$ cat src/rtl/seg_shift_tx.sv
// Serial transmitter for shift-register display chains: captures a parallel frame on a
// start rising edge and shifts it out on SEGDT under a registered, divided SEGCLK.
module seg_shift_tx #(
  parameter int DATA_W     = 64,
  parameter int CLK_DIV    = 1,
  parameter int MSB_FIRST  = 1,
  parameter int GAP_CYCLES = 2
) (
  input  logic              clk,
  input  logic              rst,
  input  logic              start,
  input  logic [DATA_W-1:0] PData,
  output logic              busy,
  output logic              done,
  output logic              SEGCLK,
  output logic              SEGCLR,
  output logic              SEGDT,
  output logic              SEGEN,
  output logic [1:0]        dbg_state_o
);

  localparam int BW = $clog2(DATA_W + 1);
  localparam int PW = $clog2(2 * CLK_DIV);
  localparam int GW = $clog2(GAP_CYCLES + 1);

  localparam logic [BW-1:0] BIT_LAST = BW'(DATA_W - 1);
  localparam logic [BW-1:0] BIT_END  = BW'(DATA_W);
  localparam logic [PW-1:0] PH_RISE  = PW'(CLK_DIV - 1);
  localparam logic [PW-1:0] PH_LAST  = PW'(2 * CLK_DIV - 1);
  localparam logic [GW-1:0] GAP_LAST = GW'(GAP_CYCLES - 1);
  localparam logic [GW-1:0] GAP_DONE = GW'((GAP_CYCLES >= 2) ? GAP_CYCLES - 2 : 0);

  typedef enum logic [1:0] {IDLE = 2'd0, SHIFT = 2'd1, GAP = 2'd2} state_t;

  // Handshake: a request is the cycle in which start is seen newly high; each
  // request is captured into a one-deep shadow (latest wins) until a load consumes it.
  function automatic logic out_bit(input logic [DATA_W-1:0] v);
    return (MSB_FIRST != 0) ? v[DATA_W-1] : v[0];
  endfunction

  function automatic logic [DATA_W-1:0] shift_once(input logic [DATA_W-1:0] v);
    return (MSB_FIRST != 0) ? {v[DATA_W-2:0], 1'b0} : {1'b0, v[DATA_W-1:1]};
  endfunction

  state_t            state_q, state_d;
  logic [1:0]        samp_q;
  logic [DATA_W-1:0] shadow_q, sh_q, sh_d, load_src;
  logic              pend_q, req, load;
  logic [BW-1:0]     bit_q, bit_d;
  logic [PW-1:0]     phase_q, phase_d;
  logic [GW-1:0]     gap_q, gap_d;
  logic              busy_q, busy_d, done_q, done_d;
  logic              segclk_q, segclk_d, segdt_q, segdt_d;
  logic              segclr_q, segen_q;

  assign req = (samp_q == 2'b01);
  // A request landing on the load edge itself is taken directly, so it is never stale.
  assign load_src = req ? PData : shadow_q;

  always_comb begin
    state_d  = state_q;
    sh_d     = sh_q;
    bit_d    = bit_q;
    phase_d  = phase_q;
    gap_d    = gap_q;
    busy_d   = busy_q;
    done_d   = 1'b0;
    segclk_d = segclk_q;
    segdt_d  = segdt_q;
    load     = 1'b0;
    case (state_q)
      IDLE: begin
        busy_d   = 1'b0;
        segclk_d = 1'b0;
        segdt_d  = 1'b0;
        load     = pend_q;
      end
      SHIFT: begin
        if (phase_q == PH_LAST) begin
          phase_d  = '0;
          segclk_d = 1'b0;
          if (bit_q == BIT_LAST) begin
            bit_d   = BIT_END;
            state_d = GAP;
            segdt_d = 1'b0;
            gap_d   = '0;
            done_d  = (GAP_CYCLES == 1);
          end else begin
            bit_d   = bit_q + 1'b1;
            sh_d    = shift_once(sh_q);
            segdt_d = out_bit(shift_once(sh_q));
          end
        end else begin
          phase_d  = phase_q + 1'b1;
          segclk_d = (phase_q >= PH_RISE);
        end
      end
      GAP: begin
        if (gap_q == GAP_LAST) begin
          if (pend_q) begin
            load = 1'b1;
          end else begin
            state_d = IDLE;
            busy_d  = 1'b0;
          end
        end else begin
          gap_d  = gap_q + 1'b1;
          done_d = (gap_q == GAP_DONE);
        end
      end
      default: state_d = IDLE;
    endcase
    if (load) begin
      state_d  = SHIFT;
      sh_d     = load_src;
      segdt_d  = out_bit(load_src);
      segclk_d = 1'b0;
      phase_d  = '0;
      bit_d    = '0;
      gap_d    = '0;
      busy_d   = 1'b1;
    end
  end

  always_ff @(posedge clk) begin
    if (rst) begin
      state_q  <= IDLE;
      samp_q   <= 2'b00;
      shadow_q <= '0;
      pend_q   <= 1'b0;
      sh_q     <= '0;
      bit_q    <= '0;
      phase_q  <= '0;
      gap_q    <= '0;
      busy_q   <= 1'b0;
      done_q   <= 1'b0;
      segclk_q <= 1'b0;
      segdt_q  <= 1'b0;
      segclr_q <= 1'b0;
      segen_q  <= 1'b0;
    end else begin
      state_q  <= state_d;
      samp_q   <= {samp_q[0], start};
      if (req) shadow_q <= PData;
      if (load)     pend_q <= 1'b0;
      else if (req) pend_q <= 1'b1;
      sh_q     <= sh_d;
      bit_q    <= bit_d;
      phase_q  <= phase_d;
      gap_q    <= gap_d;
      busy_q   <= busy_d;
      done_q   <= done_d;
      segclk_q <= segclk_d;
      segdt_q  <= segdt_d;
      segclr_q <= 1'b1;
      segen_q  <= 1'b1;
    end
  end

  assign busy        = busy_q;
  assign done        = done_q;
  assign SEGCLK      = segclk_q;
  assign SEGDT       = segdt_q;
  assign SEGCLR      = segclr_q;
  assign SEGEN       = segen_q;
  assign dbg_state_o = state_q;

endmodule

$ cat config.mk
export PLATFORM = asap7
export DESIGN_NAME = seg_shift_tx
export DESIGN_NICKNAME = d
export VERILOG_FILES = /design/src/rtl/seg_shift_tx.sv
export SDC_FILE = /design/constraint.sdc
export NUM_CORES = 1
export LEC_CHECK = 0
export BUFFER_PORTS_ARGS = -buffer_cell BUFx2_ASAP7_75t_R
export CAP_MARGIN = 20
export CORE_MARGIN = 1.5
export CORE_UTILIZATION = 40
export CORNER = WC
export DETAILED_ROUTE_END_ITERATION = 6
export SLEW_MARGIN = 20
export SYNTH_ARGS = -nofsm -noshare
export SYNTH_HDL_FRONTEND = slang
export SYNTH_SLANG_ARGS = --single-unit
$ cat constraint.sdc
# times in ps, capacitances in fF
create_clock -name clk -period 470 [get_ports clk]
set_input_delay 94 -clock clk [delete_from_list [all_inputs] [get_ports clk]]
set_output_delay 94 -clock clk [all_outputs]
set_load 5 [all_outputs]
After elaboration in Yosys (flattened, before gate mapping) --
Cells that the tools add are included.
Storage, ports and cells: register bits 147, logic and storage cells 83, bits of input ports 67
Cells by class: mux-type cells 31, bitwise logic cells 2, add/subtract/negate cells 3, equality and inequality tests 16, reduce and logical (&&, ||, !) cells 17
Operators with widths (number):
- $mux 63 | 4
- $mux 64 | 1
- $mux 2 | 7
- $ne 2x2->1 const B | 7
- $mux 1 | 12
- $ne 3x3->1 const B | 4
- $reduce_and 5->1 | 2
- $pmux 1 s2 | 4
- $reduce_bool 2->1 | 4
- $add 7x1->7 const B | 1
- $eq 7x6->1 const B | 1
- $mux 7 | 1
- $eq 2x1->1 const B | 3
- $pmux 2 s3 | 1
- $reduce_and 3->1 | 2
- $reduce_bool 3->1 | 2
- $logic_not 2->1 | 2
- $pmux 2 s2 | 1
- $reduce_and 2->1 | 2
- $reduce_and 4->1 | 1
- $reduce_or 3->1 | 1
- $add 2x1->2 const B | 1
- $eq 2x2->1 const B | 1
- $not 1->1 | 2
- 2 further kinds | 2

Depth between registers and ports, before layout --
Gate-level depths: netlist of run 1.
depth after elaboration 5, gate-level depth with buffers 7, mapped depth without buffers 4

Least setup slack after synthesis of run 1 --
OpenSTA, ideal clock, no wires.
path kind reg-to-reg, start point reg bit_q[0], end point reg sh_q[0], setup slack 94.2 ps, period minus slack after synthesis 375.8 ps, cell stages (with the launch flop) 7, arrival 347.5 ps, buffers on the path 2, required time 441.7 ps, cells stage by stage DFFHQNx1 -> OR4x1 -> OR3x1 -> BUFx6f -> BUFx12f -> AOI221x1 -> OA21x2
On the way: longest elaborated chain between the ends 3
RTL lines:
- start: declaration | RTL line 49 | logic [BW-1:0] bit_q, bit_d;
- start signal: assignment | RTL line 148 | bit_q <= bit_d;
- $eq 7x6->1 | RTL line 82 | if (bit_q == BIT_LAST) begin
- $ne 2x2->1 (no line)
- $reduce_and 3->1 (no line)
- end signal: assignment | RTL line 131 | sh_q <= '0;
- end signal: assignment | RTL line 147 | sh_q <= sh_d;
- end: declaration | RTL line 47 | logic [DATA_W-1:0] shadow_q, sh_q, sh_d, load_src;
Every way passes these cells. A chain may end at the register's enable or synchronous reset.

Worst setup path in the final report of run 1 --
start point reg state_q[0], in the netlist dbg_state_o[0], end point out dbg_state_o[0]
RTL lines:
- start: declaration | RTL line 45 | state_t state_q, state_d;
- start signal: assignment | RTL line 142 | state_q <= state_d;
- end: declaration | RTL line 19 | output logic [1:0] dbg_state_o
No word-level cell between the ends.

==> impl_metrics.py, run 1 <==
metrics = {
    "status": {
        "status": "completed",
    },
    "floorplanning": {
        "core-area_um2": 276,
        "die_x_um": 19.8,
        "num_rows": 61,
        "initial_core_util_pct": 40.8,
        "die_area_um2": 391,
        "die_h_um": 19.8,
        "io_pins": 75,
    },
    "timing": {
        "period_share_pct": 91.5,
        "setup-tns-final_ps": 0,
        "relSlewSlack_pct": 49.3,
        "final_hold_viol_count": 0,
        "fin_skew_ps": 8.26,
        "slew_viol_final": 0,
        "tightestPinTransition_ps": 162,
        "finalWorstSetupSlack_ps": 39.9,
        "setup_violations": 0,
        "rsz0062_at_grt": "no",
        "layout_min_cycle_time_ps": 430,
        "max_clock_freq_mhz": 2330,
    },
    "clocking": {
        "cts_tree": "built",
        "clock_path_buffers": 2,
        "path_clk_slew_ps": 24,
        "htreeDepth": 4,
        "clock-sinks": 147,
        "cts-root-buf": "BUFx4",
        "clk_latency_ps": 124,
        "numCtsBuffers": 17,
    },
    "worst_setup_path": {
        "crit_type": "flop to output pin",
        "crit_fanout": 6,
        "r2r_cells": 5,
        "start_kind": "flop",
        "cp-end-kind": "output pin",
        "cp.required_ps": 376,
        "worstPathArrival_ps": 336,
    },
    "global_route": {
        "grt_pass1_wl_um": 3440,
        "grt_max_degree": 65,
        "grt_overflow": 0,
        "groute.usage.overall_pct": 6.78,
        "grt_pass1_vias": 6882,
    },
    "final_layout": {
        "post-route-util_pct": 45.0,
        "final_common_cell": "DFFHQNx1",
        "final_layout_size_suffix_gt1_share_pct": 27.8,
        "fill_cells": 1316,
        "nNetsFinal": 933,
        "diodes": 0,
        "area_growth_pct": 10.3,
        "final_cell_mix": "DFFHQNx1 (145), OR3x1 (132), BUFx2 (87)",
    },
    "synth": {
        "ys_warn_count": 1,
        "synthesis.area_um2": 113,
        "synth.avg_cell_area_um2": 0.137,
        "ys_ff_latch": 147,
        "syn-num-nets": 890,
        "ys.flop_type": "DFFHQNx1",
        "ys_seq_area_share_pct": 38.1,
        "ys_types": 33,
        "async_reset_ff_share_pct": 0,
        "syn_inst": 823,
    },
    "placed_design": {
        "finalWeightedCongestion": 0.526,
        "place_ws_ps": 52.4,
        "io_buffers": 74,
        "hpwlAfterDp_um": 1440,
    },
    "drt": {
        "route.detailed.drc": 0,
        "viasPerCell": 7.53,
        "vias": 7535,
        "m4WireLength_um": 114,
        "first_pass_iters": 4,
        "topRoutingLayerUsed": "M5",
        "avgRoutedWirePerCell_um": 2.18,
        "route.m3.wl_um": 1010,
        "m2_length_um": 985,
        "drtAntennaViolNets": 0,
        "drt_iter0_drc": 294,
        "wl_um": 2190,
    },
    "min_path": {
        "worstHoldPathType": "input port to flop",
        "whs_path_depth": 3,
    },
    "power": {
        "cellPowerDensity_nw_per_um2": 5810,
        "vdd_ir_drop_max_mv": 2.18,
        "power.leakage_nw": 1550,
    },
    "job": {
        "drv_cap": 0,
    },
}
[worst max-delay path, cell delays in order, from the launching register on]
cell and delay, ps:
DFFHQNx2 105, INVx2 19, BUFx2 40, BUFx2 48
[logic make-up after synthesis]
kind of cell / Yosys count / synth area share (%)
and+or+nand+nor: 290 / 24.3
AOI/OAI and AO/OA: 212 / 26.8
buffers and inverters: 171 / 10.4
DFF: 147 / 38.1
xor gates and xnor gates: 3 / 0.427
[final timing paths]
check / from / endpoint / slack [ps]
max: dbg_state_o[0]$_SDFFE_PP0P_ / dbg_state_o[0] / 40
min: rst / samp_q[1]$_SDFF_PP0_ / 17
max reg2reg: bit_q[0]$_SDFFE_PP0P_ / sh_q[7]$_SDFFE_PP0P_ / 48
min reg2reg: shadow_q[61]$_SDFF_PP0_ / shadow_q[61]$_SDFF_PP0_ / 94
[flip-flops by register name (all words and copies together) (netlist names)]
| register | cells |
|---|---|
| done | 1 |
| SEGDT | 1 |
| busy | 1 |
| shadow_q | 64 |
| samp_q | 2 |
| dbg_state_o | 2 |
| phase_q | 1 |
| gap_q | 2 |
| bit_q | 7 |
| SEGCLK | 1 |
| SEGEN | 1 |
| sh_q | 63 |
| pend_q | 1 |
[repair_timing]
action | in CTS | in global routing
hold buffers | 2 | 0
setup buffers | 0 | 2
hold endpoints to repair | 2 | 0
resized for setup | 1 | 0
gates cloned | 0 | 0
setup endpoints to repair | 1 | 1
[layout make-up]
class / count / area (um2) / share of cell area (%)
multi-input combinational: 505 / 58.0 / 46.7
sequential: 147 / 42.9 / 34.6
timing repair buffer: 117 / 10.1 / 8.14
clock buffer: 25 / 5.12 / 4.12
inverter: 78 / 3.59 / 2.89
tap: 122 / 3.56 / 2.87
clock inverter: 7 / 0.846 / 0.681
[report_power, final]
part	total, mW	leakage [nW]	switching, mW	internal (mW)
Combinational	0.0945	1040	0.0484	0.0450
Sequential	0.323	391	0.00748	0.316
Clock	0.303	116	0.119	0.184
Total	0.721	1550	0.175	0.544
[cells in the mapped netlist, types with 2 or more instances]
cell / number / share of area (%)
DFFHQNx1: 147 / 38
OR3x1: 132 / 10
INVx1: 75 / 2.9
AND3x1: 72 / 5.6
BUFx2: 69 / 4.5
OAI21x1: 67 / 6.9
AO21x1: 65 / 5.1
AND5x1: 61 / 6.3
AO31x2: 61 / 13
BUFx3: 15 / 1.2
AND2x2: 10 / 0.78
OA21x2: 10 / 0.91
AND4x1: 6 / 0.54
BUFx12f: 5 / 1.2
OR4x1: 3 / 0.27
AOI21x1: 2 / 0.21
BUFx4f: 2 / 0.21
BUFx6f: 2 / 0.26
INVx2: 2 / 0.10
NOR2x1: 2 / 0.16
OA31x2: 2 / 0.39
XOR2x2: 2 / 0.28
[routing by layer]
| metal | up-vias | global-route usage [%] |
|---|---|---|
| M1 | 3086 | - |
| M2 | 4108 | 16.9 |
| M3 | 280 | 12.6 |
| M4 | 61 | 1.68 |
| M5 | 0 | 2.12 |
| M6 | 0 | 0 |
| M7 | - | 0 |
[through the flow]
stage               power, mW  hold WS (ps)  instances  instance area, um2
global placement        0.427          93.0        965                 118
detailed placement      0.427          93.9        965                 118
finish                  0.721          17.0       1001                 124
global route            0.740          11.8       1001                 124
CTS                     0.724          12.5        999                 124
floorplan               0.412          86.8        823                 113
(Power assumes the default switching activity.)
==> run 2, diff against run 1 <==
ABC_AREA = 1   (was default)
==> run 2 against run 1 <==
Effect of this change:
- wire length down 20%
- setup slack worse by 28 ps
- global-route usage down 1.3 points
- clock skew down 0.16 ps
- clock power down 5%
- clock-buffer cell count up 3
- sequential power down 2%
- fmax down 6.1%
- critical path type is now flop to flop
==> impl_metrics.py, run 2 <==
metrics = {
    "drt": {
        "drtAntennaViolNets": 0,
        "route.detailed.drc": 0,
        "avgRoutedWirePerCell_um": 1.62,
        "viasPerCell": 6.22,
        "drt_iter0_drc": 118,
        "vias": 6734,
        "first_pass_iters": 2,
        "wl_um": 1750,
    },
    "synth": {
        "synth_fa_ha_area_share_pct": 0,
        "ys.flop_type": "DFFHQNx1",
        "synth_top_area_share_pct": 37.2,
        "synth_top_cells_by_area": "DFFHQNx1 (37%), OAI21x1 (13%), NOR2x1 (11%), NAND3x1 (8.8%), AOI21x1 (6.8%)",
        "ys_seq_area_share_pct": 37.2,
        "yosys.area_share.simple_pct": 31.6,
        "synthXorXnorAreaFrac_pct": 0,
        "synth_comb_area_leader": "simple AND/OR/NAND/NOR gates",
        "synthesis.area_um2": 115,
        "synth-compound-area-share_pct": 21.5,
        "syn_inst": 872,
        "ys_warn_count": 1,
        "async_reset_ff_share_pct": 0,
        "synth.top_cells.by_count": "DFFHQNx1 (147), NOR2x1 (143), OAI21x1 (129)",
        "syn-num-nets": 939,
        "ys_ff_latch": 147,
        "synth.avg_cell_area_um2": 0.132,
        "yosysMostFrequentCell": "DFFHQNx1",
        "ys_types": 22,
        "yosysTopAreaCell": "DFFHQNx1",
    },
    "clocking": {
        "path_clk_slew_ps": 24,
        "htreeDepth": 4,
        "clock-sinks": 147,
        "cts_tree": "built",
        "cts-root-buf": "BUFx4",
        "numCtsBuffers": 17,
        "cts_setup_buffers": 0,
        "clock_path_buffers": 2,
        "cts-resized-gates": 0,
        "ctsHoldBuffers": 1,
        "clk_latency_ps": 123,
    },
    "final_layout": {
        "seqCellArea_um2": 42.9,
        "multiInputGateArea_um2": 61.3,
        "final_cell_mix": "DFFHQNx1 (147), NOR2x1 (143), OAI21x1 (129)",
        "diodes": 0,
        "final_layout_size_suffix_gt1_share_pct": 24.4,
        "final_cells": 1082,
        "regMostFlops": "shadow_q",
        "nNetsFinal": 1012,
        "top_regs": "shadow_q: 64 flops, sh_q: 63 flops, bit_q: 7 flops",
        "area_growth_pct": 10.1,
        "final_common_cell": "DFFHQNx1",
        "post-route-util_pct": 44.7,
        "largest_reg_flops": 64,
        "fill_cells": 1518,
    },
    "timing": {
        "layout_min_cycle_time_ps": 458,
        "setup-tns-final_ps": 0,
        "rsz0062_at_grt": "no",
        "final_hold_viol_count": 0,
        "fin_skew_ps": 8.10,
        "tightestPinTransition_ps": 249,
        "max_clock_freq_mhz": 2180,
        "period_share_pct": 97.4,
        "slew_viol_final": 0,
        "relSlewSlack_pct": 22.2,
        "setup_violations": 0,
    },
    "power": {
        "power.leakage_nw": 1500,
        "p_comb_share_pct": 16.1,
        "intPower_mw": 0.522,
        "seqPwrFrac_pct": 43.9,
        "power.switching_mw": 0.194,
        "netSwitchingFraction_pct": 27.1,
        "cellPowerDensity_nw_per_um2": 5650,
        "vdd_ir_drop_max_mv": 2.04,
        "clockPowerShare_pct": 40.0,
        "finalPower_mw": 0.717,
    },
    "worst_setup_path": {
        "crit_slowest_cell": "DFFHQNx1",
        "crit_type": "flop to flop",
        "cp.required_ps": 561,
        "worstPathArrival_ps": 549,
        "crit_fanout": 62,
        "start_kind": "flop",
        "cp-end-kind": "flop",
        "path_cells": "INVx5, AND3x4, OAI21x1, BUFx6f, NAND3x1, AOI21x1",
        "max_stage_delay_ps": 118,
    },
    "min_path": {
        "worstHoldPathType": "input port to flop",
    },
    "job": {
        "drv_cap": 0,
    },
    "placed_design": {
        "dp_cells": 1044,
        "io_buffers": 74,
        "hpwlAfterDp_um": 1230,
        "finalWeightedCongestion": 0.523,
    },
    "floorplanning": {
        "die_h_um": 20.0,
        "die_area_um2": 399,
        "die_x_um": 20.0,
        "io_pins": 75,
        "num_rows": 62,
        "core-area_um2": 284,
        "initial_core_util_pct": 40.6,
    },
    "global_route": {
        "grt_pass1_vias": 6310,
        "grt_pass1_wl_um": 2980,
        "grt_max_degree": 63,
        "groute.usage.overall_pct": 5.50,
        "grt_overflow": 0,
    },
    "status": {
        "status": "completed",
    },
}
==> run 2: cell count changes in the layout (fill, tap and decap cells not counted), sizes merged, moves of 62 or more <==
| cell | change |
|---|---|
| AOI21 | +65 |
| NAND2 | +75 |
| AND3 | -62 |
| OR3 | -132 |
| NOR2 | +141 |
| OAI21 | +62 |
| NAND3 | +63 |
==> run 2: routing by layer <==
layer	part of all wire (%)	track usage (%)	wire length (um)	vias to the layer above
M2	48	14.0	841	3614
M4	5.5	1.82	97	49
M5	3.2	1.66	56	0
M6	0	0	0	0
M7	0	0	0	-
M3	43	9.55	755	153
M1	-	-	-	2918
==> run 2: layout make-up <==
| type | instances | area share (%) |
|---|---|---|
| Tap cell | 124 | 2.85 |
| Sequential cell | 147 | 33.8 |
| Clock buffer | 28 | 4.02 |
| Multi-Input combinational cell | 577 | 48.3 |
| Clock inverter | 4 | 0.276 |
| Inverter | 85 | 3.02 |
| Timing Repair Buffer | 117 | 7.78 |
==> run 2: final timing paths <==
| kind | from | end | slack [ps] | cells after the start |
|---|---|---|---|---|
| worst max-delay path | dbg_state_o[0]$_SDFFE_PP0P_ | sh_q[52]$_SDFFE_PP0P_ | 12 | 6 |
| worst min-delay path | PData[7] | shadow_q[7]$_SDFF_PP0_ | 7 | 3 |
| worst min register to register | samp_q[0]$_SDFF_PP0_ | samp_q[1]$_SDFF_PP0_ | 80 | 1 |
| worst max register to register | dbg_state_o[0]$_SDFFE_PP0P_ | sh_q[52]$_SDFFE_PP0P_ | 12 | 6 |
==> run 2: power by group through the flow <==
stage	combinational (mW)	clock, mW	sequential, mW
final	0.116	0.287	0.315
after global routing	0.123	0.302	0.315
after CTS	0.117	0.292	0.315
after detailed placement	0.117	0	0.324
after global placement	0.117	0	0.324
after floorplan	0.108	0	0.324
==> run 2: per-stage QoR <==
step | hold slack, ps | cell area, um2 | setup slack (ps)
after floorplan | 78.4 | 115 | 65.7
after global placement | 80.3 | 121 | 37.6
after detailed placement | 81.0 | 121 | 31.8
after CTS | 3.59 | 127 | 22.7
after global routing | 0.0903 | 127 | 5.92
final | 6.72 | 127 | 12.1
==> run 2: critical path, delay by kind of cell (launching register included) <==
kind            cells  cell delay (ps)
buf+inv             2              143
flops               1              118
simple gates        2               89
compound gates      2               47
==> run 2: cells by family after synthesis <==
group / count (synthesis)
flip-flops: 147
AO/OA/AOI/OAI: 216
buffers and inverters: 148
AND/OR/NAND/NOR: 361
==> run 3, diff against run 2 <==
HOLD_SLACK_MARGIN = 5.0   (was default)
clock period = 590 ps   (was 470 ps; I/O delays follow)
==> run 3 against run 2 <==
Effect of this change:
- first-iteration DRC count down 9.3%
- die area unchanged
- combinational power down 24%
- critical path type unchanged
- register-to-register slack better by 97 ps
- wire length up 0.34%
- clock-buffer cell count down 1
- via count down 2.2%
- sequential power down 20%
- clock power down 10%
- critical path depth up 1
- clock skew up 0.32 ps
- global-route usage about the same
==> impl_metrics.py, run 3 (synthesized netlist as in run 2, its figures left out) <==
metrics = {
    "clocking": {
        "cts_setup_buffers": 0,
        "numCtsBuffers": 17,
        "clock_path_buffers": 2,
        "clk_latency_ps": 124,
        "cts-resized-gates": 0,
        "clock-sinks": 147,
        "cts_tree": "built",
        "cts-root-buf": "BUFx4",
        "path_clk_slew_ps": 23,
        "htreeDepth": 4,
        "ctsHoldBuffers": 0,
    },
    "floorplanning": {
        "io_pins": 75,
        "initial_core_util_pct": 40.6,
        "die_x_um": 20.0,
        "die_area_um2": 399,
        "core-area_um2": 284,
        "num_rows": 62,
        "die_h_um": 20.0,
    },
    "final_layout": {
        "top_regs": "shadow_q: 64 flops, sh_q: 63 flops, bit_q: 7 flops",
        "final_layout_size_suffix_gt1_share_pct": 21.9,
        "regMostFlops": "shadow_q",
        "final_cell_mix": "DFFHQNx1 (147), NOR2x1 (143), OAI21x1 (129)",
        "area_growth_pct": 8.24,
        "seqCellArea_um2": 42.9,
        "post-route-util_pct": 44.0,
        "fill_cells": 1477,
        "largest_reg_flops": 64,
        "final_common_cell": "DFFHQNx1",
        "final_cells": 1051,
        "diodes": 0,
        "multiInputGateArea_um2": 61.3,
        "nNetsFinal": 983,
    },
    "worst_setup_path": {
        "cp-end-kind": "flop",
        "crit_type": "flop to flop",
        "worstPathArrival_ps": 575,
        "crit_fanout": 21,
        "start_kind": "flop",
        "cp.required_ps": 684,
    },
    "global_route": {
        "grt_max_degree": 63,
        "groute.usage.overall_pct": 5.53,
        "grt_pass1_wl_um": 2990,
        "grt_pass1_vias": 6338,
        "grt_overflow": 0,
    },
    "status": {
        "status": "completed",
    },
    "timing": {
        "max_clock_freq_mhz": 2080,
        "period_share_pct": 81.6,
        "setup-tns-final_ps": 0,
        "fin_skew_ps": 8.41,
        "holdWs_ps": 24.4,
        "rsz0062_at_grt": "no",
        "final_hold_viol_count": 0,
        "slew_viol_final": 0,
        "setup_violations": 0,
        "relSlewSlack_pct": 24.9,
        "layout_min_cycle_time_ps": 481,
        "tightestPinTransition_ps": 240,
    },
    "placed_design": {
        "finalWeightedCongestion": 0.521,
        "hpwlAfterDp_um": 1160,
        "dp_cells": 1021,
        "io_buffers": 74,
    },
    "drt": {
        "drtAntennaViolNets": 0,
        "m4WireLength_um": 94,
        "avgRoutedWirePerCell_um": 1.67,
        "m2_length_um": 856,
        "first_pass_iters": 4,
        "wl_um": 1760,
        "viasPerCell": 6.27,
        "route.detailed.drc": 0,
        "vias": 6585,
        "drt_iter0_drc": 107,
        "route.m3.wl_um": 746,
    },
    "power": {
        "vdd_ir_drop_max_mv": 1.43,
        "power.leakage_nw": 1460,
        "clockPowerShare_pct": 43.1,
        "netSwitchingFraction_pct": 25.8,
        "seqPwrFrac_pct": 42.1,
        "p_comb_share_pct": 14.7,
        "intPower_mw": 0.440,
        "cellPowerDensity_nw_per_um2": 4770,
        "power.switching_mw": 0.154,
    },
    "job": {
        "drv_cap": 0,
    },
    "min_path": {
        "worstHoldPathType": "input port to flop",
    },
}
[run 3: layout make-up]
class	instances	area share, %
multi-input cells	577	49.1
flip-flops and latches	147	34.3
repair buffers	88	5.65
well taps	124	2.90
clock inverters	3	0.175
inverters	85	3.07
clock buffers	27	4.76
[run 3: worst paths after layout]
kind | start | endpoint | slack [ps] | cells after the start
setup / recovery | dbg_state_o[1]$_SDFFE_PP0P_ | sh_q[1]$_SDFFE_PP0P_ | 109 | 7
setup reg to reg | dbg_state_o[1]$_SDFFE_PP0P_ | sh_q[1]$_SDFFE_PP0P_ | 109 | 7
hold / removal | start | samp_q[0]$_SDFF_PP0_ | 24 | 2
hold reg to reg | samp_q[0]$_SDFF_PP0_ | samp_q[1]$_SDFF_PP0_ | 75 | 1
[run 3: through the flow]
step | instance area (um2) | setup WS [ps] | power (mW)
4_1_cts | 125 | 105 | 0.602
6_report | 125 | 109 | 0.596
3_3_place_gp | 119 | 124 | 0.347
2_1_floorplan | 115 | 186 | 0.344
3_5_place_dp | 119 | 114 | 0.347
5_1_grt | 125 | 85.4 | 0.614
[run 3: critical path, cell delays in order, from the launching register on]
cell and delay (ps):
DFFHQNx1 112, INVx2 45, AO21x2 72, BUFx2 103
INVx2 49, NOR2x1 26, OAI21x1 19, AOI21x1 22
[run 3: power by group through the flow]
| stage | combinational, mW | clock, mW | sequential, mW |
|---|---|---|---|
| final | 0.0878 | 0.257 | 0.251 |
| after global placement | 0.0889 | 0 | 0.258 |
| after detailed placement | 0.0890 | 0 | 0.258 |
| after CTS | 0.0893 | 0.261 | 0.251 |
| after global routing | 0.0936 | 0.269 | 0.251 |
| after floorplan | 0.0859 | 0 | 0.258 |
[run 3: metal layers]
layer	GRT usage, %	vias to the layer above	part of all wire (%)
M1	-	2858	-
M5	1.78	0	3.4
M6	0	0	0
M2	14.2	3520	49
M7	0	-	0
M3	9.21	159	42
M4	2.07	48	5.4
